<file path="config.mk">
export PLATFORM = asap7
export DESIGN_NAME = tc_ps_gp_wr_ctl
export DESIGN_NICKNAME = d
export VERILOG_FILES = /design/src/rtl/tc_ps_gp_pkg.sv /design/src/rtl/tc_ps_gp_wr_agen.sv /design/src/rtl/tc_ps_gp_wr_ctl.sv
export SDC_FILE = /design/constraint.sdc
export NUM_CORES = 1
export LEC_CHECK = 0
export ABC_CLOCK_PERIOD_IN_PS = 210
export BUFFER_PORTS_ARGS = -buffer_cell BUFx2_ASAP7_75t_R
export CELL_PAD_IN_SITES_DETAIL_PLACEMENT = 0
export CELL_PAD_IN_SITES_GLOBAL_PLACEMENT = 1
export CORE_ASPECT_RATIO = 0.7
export CORE_MARGIN = 1
export CORE_UTILIZATION = 37
export CORNER = BC
export CTS_CLUSTER_DIAMETER = 50
export DETAILED_ROUTE_END_ITERATION = 8
export HOLD_SLACK_MARGIN = 5.0
export PLACE_DENSITY_LB_ADDON = 0.15
export RECOVER_POWER = 25
export SLEW_MARGIN = 0
export SYNTH_ARGS = -nofsm -noshare
export SYNTH_HDL_FRONTEND = slang
export SYNTH_SLANG_ARGS = --single-unit
</file>
<file path="constraint.sdc">
# times in ps, capacitances in fF
create_clock -name clk -period 210 [get_ports clk]
set_input_delay 10.5 -clock clk [delete_from_list [all_inputs] [get_ports clk]]
set_output_delay 10.5 -clock clk [all_outputs]
set_load 2 [all_outputs]
</file>
<file path="src/rtl/tc_ps_gp_pkg.sv">
// Shared types and constants for the PS general-purpose AXI3 write-to-register-bank bridge.
// Holds the FSM state type, AXI burst encodings and the B-channel response codes.
package tc_ps_gp_pkg;

    typedef enum logic [1:0] {
        ST_IDLE = 2'd0,
        ST_DATA = 2'd1,
        ST_RESP = 2'd2
    } wr_state_t;

    typedef enum logic [1:0] {
        BURST_FIXED = 2'b00,
        BURST_INCR  = 2'b01,
        BURST_WRAP  = 2'b10,
        BURST_RSVD  = 2'b11
    } burst_t;

    localparam logic [1:0]  RESP_OKAY   = 2'b00;
    localparam logic [1:0]  RESP_SLVERR = 2'b10;
    localparam logic [31:0] BEAT_BYTES  = 32'd4;

    // Byte mask of a WRAP container: (len+1)*4 - 1, i.e. {len, 2'b11}.
    function automatic logic [31:0] wrap_mask(input logic [3:0] len);
        return {26'd0, len, 2'b11};
    endfunction

endpackage

</file>
<file path="src/rtl/tc_ps_gp_wr_agen.sv">
// Next-beat address generator for 32-bit AXI3 write bursts.
// FIXED holds, INCR (and reserved 11) adds 4, WRAP adds 4 inside the aligned container.
module tc_ps_gp_wr_agen
    import tc_ps_gp_pkg::*;
(
    input  logic [31:0] i_addr,
    input  logic [1:0]  i_burst,
    input  logic [3:0]  i_len,
    output logic [31:0] o_next
);

    logic [31:0] w_incr;
    logic [31:0] w_mask;

    assign w_incr = i_addr + BEAT_BYTES;
    assign w_mask = wrap_mask(i_len);

    always_comb begin
        o_next = w_incr;
        case (burst_t'(i_burst))
            BURST_FIXED: o_next = i_addr;
            BURST_WRAP:  o_next = (i_addr & ~w_mask) | (w_incr & w_mask);
            default:     o_next = w_incr;
        endcase
    end

endmodule

</file>
<file path="src/rtl/tc_ps_gp_wr_ctl.sv">
// AXI3 write slave on the PS GP0 port that turns accepted beats into single-cycle
// register-bank write strobes, with one outstanding transaction at a time.
module tc_ps_gp_wr_ctl
    import tc_ps_gp_pkg::*;
#(
    parameter logic [31:0] BASE_ADDR = 32'h4000_0000,
    parameter logic [31:0] ADDR_SPAN = 32'h0000_1000
) (
    input  logic        clk,
    input  logic        rst,

    input  logic [31:0] M_AXI_GP0_0_awaddr,
    input  logic [1:0]  M_AXI_GP0_0_awburst,
    input  logic [3:0]  M_AXI_GP0_0_awcache,
    input  logic [11:0] M_AXI_GP0_0_awid,
    input  logic [3:0]  M_AXI_GP0_0_awlen,
    input  logic [1:0]  M_AXI_GP0_0_awlock,
    input  logic [2:0]  M_AXI_GP0_0_awprot,
    input  logic [3:0]  M_AXI_GP0_0_awqos,
    input  logic [2:0]  M_AXI_GP0_0_awsize,
    input  logic        M_AXI_GP0_0_awvalid,
    output logic        M_AXI_GP0_0_awready,

    input  logic [31:0] M_AXI_GP0_0_wdata,
    input  logic [11:0] M_AXI_GP0_0_wid,
    input  logic [3:0]  M_AXI_GP0_0_wstrb,
    input  logic        M_AXI_GP0_0_wlast,
    input  logic        M_AXI_GP0_0_wvalid,
    output logic        M_AXI_GP0_0_wready,

    output logic [11:0] M_AXI_GP0_0_bid,
    output logic [1:0]  M_AXI_GP0_0_bresp,
    output logic        M_AXI_GP0_0_bvalid,
    input  logic        M_AXI_GP0_0_bready,

    output logic [31:0] addr,
    output logic [31:0] data,
    output logic [3:0]  strb,
    output logic        wren
);

    wr_state_t   r_state;
    logic        r_awready;
    logic        r_wready;
    logic        r_bvalid;
    logic [1:0]  r_bresp;
    logic [11:0] r_bid;
    logic        r_wren;
    logic [31:0] r_addr;
    logic [31:0] r_data;
    logic [3:0]  r_strb;

    logic [31:0] r_cur_addr;
    logic [1:0]  r_burst;
    logic [3:0]  r_len;
    logic [11:0] r_awid;
    logic [3:0]  r_beat;
    logic        r_err;

    logic        w_aw_hs;
    logic        w_w_hs;
    logic        w_last_beat;
    logic        w_in_win;
    logic        w_hit;
    logic        w_beat_err;
    logic [31:0] w_next_addr;
    logic        w_unused;

    // Protection/cache/QoS attributes carry no meaning for a register bank; size is always 4 bytes.
    assign w_unused = ^{M_AXI_GP0_0_awcache, M_AXI_GP0_0_awlock, M_AXI_GP0_0_awprot,
                        M_AXI_GP0_0_awqos, M_AXI_GP0_0_awsize};

    assign w_aw_hs     = r_awready & M_AXI_GP0_0_awvalid;
    assign w_w_hs      = r_wready & M_AXI_GP0_0_wvalid;
    assign w_last_beat = (r_beat == r_len);

    // Unsigned offset compare keeps the window test correct even if BASE_ADDR+ADDR_SPAN overflows.
    assign w_in_win    = (r_cur_addr - BASE_ADDR) < ADDR_SPAN;
    assign w_hit       = w_in_win & (M_AXI_GP0_0_wstrb != 4'd0);
    assign w_beat_err  = ~w_in_win
                       | (M_AXI_GP0_0_wlast != w_last_beat)
                       | (M_AXI_GP0_0_wid != r_awid);

    tc_ps_gp_wr_agen u_agen (
        .i_addr  (r_cur_addr),
        .i_burst (r_burst),
        .i_len   (r_len),
        .o_next  (w_next_addr)
    );

    always_ff @(posedge clk or negedge rst) begin
        if (!rst) begin
            r_state    <= ST_IDLE;
            r_awready  <= 1'b0;
            r_wready   <= 1'b0;
            r_bvalid   <= 1'b0;
            r_bresp    <= RESP_OKAY;
            r_bid      <= 12'd0;
            r_wren     <= 1'b0;
            r_addr     <= 32'd0;
            r_data     <= 32'd0;
            r_strb     <= 4'd0;
            r_cur_addr <= 32'd0;
            r_burst    <= 2'd0;
            r_len      <= 4'd0;
            r_awid     <= 12'd0;
            r_beat     <= 4'd0;
            r_err      <= 1'b0;
        end else begin
            r_wren <= 1'b0;
            r_addr <= 32'd0;
            r_data <= 32'd0;
            r_strb <= 4'd0;

            case (r_state)
                ST_IDLE: begin
                    if (w_aw_hs) begin
                        r_cur_addr <= M_AXI_GP0_0_awaddr & ~32'd3;
                        r_burst    <= M_AXI_GP0_0_awburst;
                        r_len      <= M_AXI_GP0_0_awlen;
                        r_awid     <= M_AXI_GP0_0_awid;
                        r_beat     <= 4'd0;
                        r_err      <= 1'b0;
                        r_awready  <= 1'b0;
                        r_wready   <= 1'b1;
                        r_state    <= ST_DATA;
                    end else begin
                        r_awready  <= 1'b1;
                    end
                end

                ST_DATA: begin
                    if (w_w_hs) begin
                        r_wren     <= w_hit;
                        r_addr     <= w_hit ? r_cur_addr : 32'd0;
                        r_data     <= w_hit ? M_AXI_GP0_0_wdata : 32'd0;
                        r_strb     <= w_hit ? M_AXI_GP0_0_wstrb : 4'd0;
                        r_cur_addr <= w_next_addr;
                        r_beat     <= r_beat + 4'd1;
                        // Early wlast is only recorded as an error; the beat count alone ends the burst.
                        if (w_last_beat) begin
                            r_wready <= 1'b0;
                            r_bvalid <= 1'b1;
                            r_bid    <= r_awid;
                            r_bresp  <= (r_err | w_beat_err) ? RESP_SLVERR : RESP_OKAY;
                            r_state  <= ST_RESP;
                        end else begin
                            r_err    <= r_err | w_beat_err;
                        end
                    end
                end

                ST_RESP: begin
                    if (r_bvalid && M_AXI_GP0_0_bready) begin
                        r_bvalid  <= 1'b0;
                        r_awready <= 1'b1;
                        r_state   <= ST_IDLE;
                    end
                end

                default: begin
                    r_awready <= 1'b0;
                    r_wready  <= 1'b0;
                    r_bvalid  <= 1'b0;
                    r_state   <= ST_IDLE;
                end
            endcase
        end
    end

    assign M_AXI_GP0_0_awready = r_awready;
    assign M_AXI_GP0_0_wready  = r_wready;
    assign M_AXI_GP0_0_bvalid  = r_bvalid;
    assign M_AXI_GP0_0_bresp   = r_bresp;
    assign M_AXI_GP0_0_bid     = r_bid;
    assign wren                = r_wren;
    assign addr                = r_addr;
    assign data                = r_data;
    assign strb                = r_strb;

endmodule
</file>
==> impl_metrics.py, run 1 <==
metrics = {
    "run_status": {
        "status": "finished with violations",
        "violations": "negative setup slack",
    },
    "placement": {
        "place_congestion": 0.549,
        "dpl_cell_area_um2": 112,
        "hpwlAfterDp_um": 1660,
        "portBuffers": 165,
    },
    "logic_synthesis": {
        "ys_ff_latch": 118,
        "ys_warn_count": 1,
        "dominantRegCellSynth": "DFFASRHQNx1",
        "synth_area_um2": 89.2,
        "synth_top_area_frac": 0.502,
        "synth_cell_types": 33,
        "ys_seq_area_frac": 0.502,
        "synth.area.top_cells": "DFFASRHQNx1 (50%), AO21x1 (5.1%), AND2x2 (5.0%), INVx1 (5.0%), BUFx2 (4.3%)",
        "yosys.area.top_type": "DFFASRHQNx1",
        "async_reset_ff_frac": 1.00,
        "syn-mean-instance-area_um2": 0.142,
        "post-synth-top-count-cell": "DFFASRHQNx1",
        "syn_inst": 627,
        "synth_commonest_cells": "DFFASRHQNx1 (118), INVx1 (102), BUFx2 (53)",
    },
    "global_routing": {
        "first_global_vias": 7663,
        "grt_usage": 0.0920,
        "grt_overflow": 0,
        "grt_max_degree": 37,
        "grt_first_pass_wirelength_um": 3640,
    },
    "die": {
        "initial_core_util": 0.379,
        "io_pins": 206,
        "die_x_um": 20.6,
        "rows": 47,
        "dieArea_um2": 308,
        "die_h_um": 15.0,
        "core-area_um2": 235,
    },
    "finish": {
        "regArea_um2": 44.7,
        "postLayoutCellArea_um2": 146,
        "drive_gt1_frac": 0.553,
        "multi_input_area_um2": 37.4,
        "final_core_util": 0.623,
        "num-nets-final": 1439,
        "diodes": 0,
        "area_delta_synth_final_pct": 64.2,
        "fillCellCount": 1231,
    },
    "critical_path": {
        "start_kind": "register",
        "cp_slowest_stage_delay_ps": 43,
        "arrival_ps": 269,
        "cp.required_ps": 266,
        "path_class": "register to register",
        "crit_chain": "OR5x1 -> OR4x2 -> OR4x1 -> AO221x1 -> OA211x2",
        "cp-end-kind": "register",
        "crit_fanout": 6,
        "worst_path_max_delay_cell": "DFFASRHQNx1",
    },
    "power_and_ir_drop": {
        "swShare": 0.348,
        "total_power_uw": 4260,
        "p_comb_frac": 0.466,
        "net-switching-power_uw": 1480,
        "p_seq_frac": 0.285,
        "p_clk_frac": 0.250,
        "peakVddDrop_mv": 8.83,
        "power_density_mw_per_mm2": 29100,
        "power.internal_uw": 2780,
        "p_leak_uw": 0.0792,
    },
    "detailed_routing": {
        "drcViolationCount": 0,
        "num_vias": 8521,
        "drt_iter0_markers": 259,
        "wl_m2_um": 957,
        "postRouteAntennaNets": 0,
        "routedWlPerCell_um": 1.77,
        "totalWireLength_um": 2520,
        "viasPerCell": 5.98,
        "firstDrtPassIters": 3,
        "m3WireLength_um": 1200,
        "dr_wl_m4_um": 242,
    },
    "clock_tree": {
        "clockBufferDepth": 2,
        "clk_latency_ps": 62,
        "cts.sinks": 118,
        "htree_levels": 4,
        "clock_tree.root_cell": "BUFx4",
        "numCtsBuffers": 17,
        "path_clk_slew_ps": 11,
        "cts_tree": "done",
    },
    "timing": {
        "drv_slew": 0,
        "relSlewSlack": 0.665,
        "tightest_slew_ps": 107,
        "fmax_ghz": 4.68,
        "setup_viol": 18,
        "fin_ws_ps": -3.46,
        "finalSetupTns_ps": -26.2,
        "finalHoldViolCount": 0,
        "fin_skew_ps": 3.52,
        "finalCriticalPeriod_ps": 213,
        "whs_ps": 8.00,
        "rsz0062_at_grt": "yes",
        "min_period_over_period": 1.02,
    },
    "flow_run": {
        "max_cap_viol_count": 0,
    },
    "hold_path": {
        "hp-class": "input port to register",
    },
}
==> worst max-delay path: cells and delay by family (launching register included) <==
kind,cells,cell delay [ps]
flops,1,43
simple gates,3,115
compound gates,2,48
==> power groups by stage <==
stage	registers, uW	clock network (uW)	logic [uW]
floorplan	1250	0	1190
global placement	1230	0	1640
detailed placement	1230	0	1650
CTS	1210	1070	1880
global route	1230	1100	2070
finish	1210	1060	1980
==> stage by stage <==
stage                     instances  setup slack [ps]
final                          1426             -3.46
after global routing           1426             -6.68
after CTS                      1286            -0.750
after detailed placement       1035             -3.01
after global placement         1035             -1.65
after floorplan                 765             -18.6
==> final cells by class <==
| class | count | share of cell area |
|---|---|---|
| clock buffers | 28 | 0.0360 |
| clock inverters | 4 | 0.00219 |
| inverters | 102 | 0.0309 |
| multi-input cells | 347 | 0.255 |
| flip-flops and latches | 118 | 0.305 |
| well taps | 94 | 0.0187 |
| tie cells | 140 | 0.0418 |
| repair buffers | 593 | 0.310 |
==> layout by cell type (no fill, tap or decap), types with 4 or more instances in the layout <==
cell,n
BUFx2,518
DFFASRHQNx1,118
TIEHIx1,118
INVx1,100
BUFx3,64
AO21x1,52
NOR2x1,33
AND2x4,28
AND2x2,23
OA21x2,22
TIELOx1,22
OR3x1,19
AOI21x1,19
AND3x1,18
NAND2x1,17
OR4x1,17
BUFx10,16
AO32x1,14
AO22x1,11
BUFx6f,11
XNOR2x2,9
AND4x1,7
OA211x2,7
OAI21x1,7
OR5x1,6
OR2x2,6
AO221x1,6
BUFx12,5
AND5x1,4
OAI22x1,4
==> cells by family (layout without fill, tap and decap cells) <==
group           Yosys count  in the layout  share of synthesized area
other cells               2            140                   0.000981
simple gates            187            187                      0.193
flops                   118            118                      0.502
buf+inv                 160            727                      0.100
compound gates          150            150                      0.186
xor+xnor                 10             10                     0.0180
==> worst paths after layout <==
path | endpoint | slack, ps | from | cells past startpoint
min in group asynchronous | data[12] | 18 | rst | 6
min | data[23] | 8 | M_AXI_GP0_0_wdata[23] | 6
max | r_cur_addr[28] | -3 | r_cur_addr[2] | 5
max reg2reg | r_cur_addr[28] | -3 | r_cur_addr[2] | 5
max in group asynchronous | data[8] | 136 | rst | 7
min reg2reg | M_AXI_GP0_0_bid[10] | 40 | M_AXI_GP0_0_bid[10] | 1
==> what timing repair did <==
action                                  in CTS  in global routing
setup buffers                                3                  8
pin swaps                                    6                 36
hold endpoints to repair                   210                 71
gates resized for setup                      2                 43
endpoints found under the setup margin      20                 62
gates cloned                                 0                  2
hold buffers                               216                131
==> state kept, by name, summed over array words and instances (netlist names) <==
signal,cells
r_err,1
r_beat,4
r_burst,2
wren,1
r_awid,12
r_cur_addr,30
r_len,4
M_AXI_GP0_0_bvalid,1
data,32
M_AXI_GP0_0_awready,1
strb,4
addr,10
M_AXI_GP0_0_wready,1
M_AXI_GP0_0_bresp,1
M_AXI_GP0_0_bid,12
r_state,2
==> metal layers <==
| layer | part of all wire | track usage |
|---|---|---|
| M2 | 0.38 | 0.212 |
| M3 | 0.48 | 0.170 |
| M4 | 0.096 | 0.0367 |
| M5 | 0.049 | 0.0342 |
| M6 | 0 | 0 |
| M7 | 0 | 0 |
Note: power is estimated with default switching activity, not from simulation.
==> run 2, diff against run 1 <==
--- a/config.mk
+++ b/config.mk
@@ -5,13 +5,13 @@
 export SDC_FILE = /design/constraint.sdc
 export NUM_CORES = 1
 export LEC_CHECK = 0
-export ABC_CLOCK_PERIOD_IN_PS = 210
+export ABC_CLOCK_PERIOD_IN_PS = 244
 export BUFFER_PORTS_ARGS = -buffer_cell BUFx2_ASAP7_75t_R
 export CELL_PAD_IN_SITES_DETAIL_PLACEMENT = 0
 export CELL_PAD_IN_SITES_GLOBAL_PLACEMENT = 1
 export CORE_ASPECT_RATIO = 0.7
 export CORE_MARGIN = 1
-export CORE_UTILIZATION = 37
+export CORE_UTILIZATION = 41
 export CORNER = BC
 export CTS_CLUSTER_DIAMETER = 50
 export DETAILED_ROUTE_END_ITERATION = 8
==> constraint.sdc (replaced) <==
# times in ps, capacitances in fF
create_clock -name clk -period 244 [get_ports clk]
set_input_delay 12.2 -clock clk [delete_from_list [all_inputs] [get_ports clk]]
set_output_delay 12.2 -clock clk [all_outputs]
set_load 2 [all_outputs]
==> impl_metrics.py, run 2 (synthesis results as in run 1) <==
metrics = {
    "run_status": {
        "status": "complete, no violations",
    },
    "flow_run": {
        "max_cap_viol_count": 0,
    },
    "timing": {
        "finalCriticalPeriod_ps": 238,
        "fin_skew_ps": 4.13,
        "fmax_ghz": 4.21,
        "finalSetupTns_ps": 0,
        "relSlewSlack": 0.507,
        "rsz0062_at_grt": "no",
        "tightest_slew_ps": 158,
        "drv_slew": 0,
        "finalHoldViolCount": 0,
        "setup_viol": 0,
        "min_period_over_period": 0.974,
    },
    "detailed_routing": {
        "dr_wl_m4_um": 228,
        "drcViolationCount": 0,
        "viasPerCell": 6.11,
        "firstDrtPassIters": 4,
        "routedWlPerCell_um": 1.74,
        "drt_iter0_markers": 167,
        "postRouteAntennaNets": 0,
        "m3WireLength_um": 1140,
        "num_vias": 8198,
        "wl_m2_um": 864,
        "totalWireLength_um": 2330,
    },
    "global_routing": {
        "grt_overflow": 0,
        "first_global_vias": 7570,
        "grt_first_pass_wirelength_um": 3610,
        "grt_usage": 0.0998,
        "grt_max_degree": 44,
    },
    "finish": {
        "drive_gt1_frac": 0.516,
        "final_cell_mix": "BUFx2 (485), DFFASRHQNx1 (118), TIEHIx1 (118)",
        "num-nets-final": 1361,
        "area_delta_synth_final_pct": 53.0,
        "final_core_util": 0.640,
        "fillCellCount": 1188,
        "postLayoutCellArea_um2": 136,
        "largest_reg_flops": 32,
        "final_cells": 1341,
        "diodes": 0,
        "final_common_cell": "BUFx2",
    },
    "power_and_ir_drop": {
        "power_density_mw_per_mm2": 24700,
        "total_power_uw": 3370,
        "p_leak_uw": 0.0692,
        "peakVddDrop_mv": 8.14,
    },
    "critical_path": {
        "startpoint": "r_cur_addr[28]",
        "crit_fanout": 32,
        "path_class": "register to register",
        "worst_path_max_delay_cell": "DFFASRHQNx1",
        "start_kind": "register",
        "cp.required_ps": 290,
        "crit_chain": "AND4x1 -> AND5x1 -> NAND2x1 -> OR3x1 -> INVx1 -> BUFx6f -> AND2x2 -> BUFx2",
        "cp-end-kind": "register",
        "crit_buf_inv": 3,
        "crit_family": "simple AND/OR/NAND/NOR gates",
        "rr_startpoint": "r_cur_addr[28]",
        "arrival_ps": 284,
        "cp_slowest_stage_delay_ps": 49,
    },
    "die": {
        "initial_core_util": 0.418,
        "io_pins": 206,
        "die_h_um": 14.3,
        "rows": 45,
        "dieArea_um2": 281,
        "core-area_um2": 213,
        "die_x_um": 19.6,
    },
    "hold_path": {
        "hold_start": "M_AXI_GP0_0_bready",
        "hp-class": "input port to register",
    },
    "clock_tree": {
        "htree_levels": 4,
        "clockBufferDepth": 2,
        "clk_latency_ps": 62,
        "path_clk_slew_ps": 10,
        "post_cts_resized": 0,
        "numCtsBuffers": 17,
        "cts_tree": "done",
        "clock_tree.root_cell": "BUFx4",
        "cts.sinks": 118,
    },
    "placement": {
        "placed_cells": 995,
        "portBuffers": 165,
        "place_congestion": 0.568,
        "dpl_cell_area_um2": 109,
        "hpwlAfterDp_um": 1580,
    },
}
==> run 2: changes by cell type in the layout (fill, tap and decap cells not counted), moves of 3 or more <==
cell    delta
BUFx3     -37
BUFx2     -33
AND2x2    +28
AND2x4    -28
BUFx6f     -7
BUFx12     -3
==> run 2: final timing paths <==
check                                 endpoint  slack [ps]  cells after the start
hold reg to reg            M_AXI_GP0_0_bid[10]          40                      1
setup / recovery                      data[30]           6                      8
hold / removal              M_AXI_GP0_0_bvalid           7                      6
min in group asynchronous        r_cur_addr[3]          25                      6
setup reg to reg                      data[30]           6                      8
max in group asynchronous       r_cur_addr[17]         160                      6
==> run 2: final cells by class <==
| cell class | count | area [um2] | area share |
|---|---|---|---|
| Clock buffer | 22 | 4.26 | 0.0312 |
| Tap cell | 90 | 2.62 | 0.0192 |
| Timing Repair Buffer | 515 | 38.2 | 0.280 |
| Clock inverter | 7 | 0.554 | 0.00406 |
| Inverter | 102 | 4.46 | 0.0327 |
| Sequential cell | 118 | 44.7 | 0.328 |
| Multi-Input combinational cell | 347 | 35.4 | 0.260 |
| Tie cell | 140 | 6.12 | 0.0449 |
==> run 2: repair_timing <==
action / in CTS / in global routing
setup endpoints to repair: 0 / 13
endpoints found under the hold margin: 134 / 77
hold buffers: 206 / 110
setup buffers: 0 / 1
==> run 2: worst reg2reg max path, stage by stage, from the launching register on <==
cell	delay [ps]
DFFASRHQNx1	49
AND4x1	27
AND5x1	33
NAND2x1	14
OR3x1	26
INVx1	12
BUFx6f	22
AND2x2	28
BUFx2	13
==> run 2: per-layer routing <==
layer	up-vias	part of all wire	track usage
M5	0	0.043	0.0365
M2	4381	0.37	0.225
M4	127	0.098	0.0362
M3	530	0.49	0.193
M1	3160	-	-
M6	0	0	0
M7	-	0	0
==> run 2: report_power, final <==
group	switching, uW	leakage, uW	total (uW)	internal, uW
Combinational	709	0.0519	1500	787
Sequential	209	0.0129	1070	862
Clock	305	0.00440	803	498
==> run 2: metrics by stage <==
stage          hold WS, ps  setup slack (ps)
6_report              6.99              6.30
5_1_grt               5.54             0.292
4_1_cts              -24.6              8.41
3_5_place_dp          26.5              16.9
3_3_place_gp          26.4              17.8
2_1_floorplan        -4.70              14.7
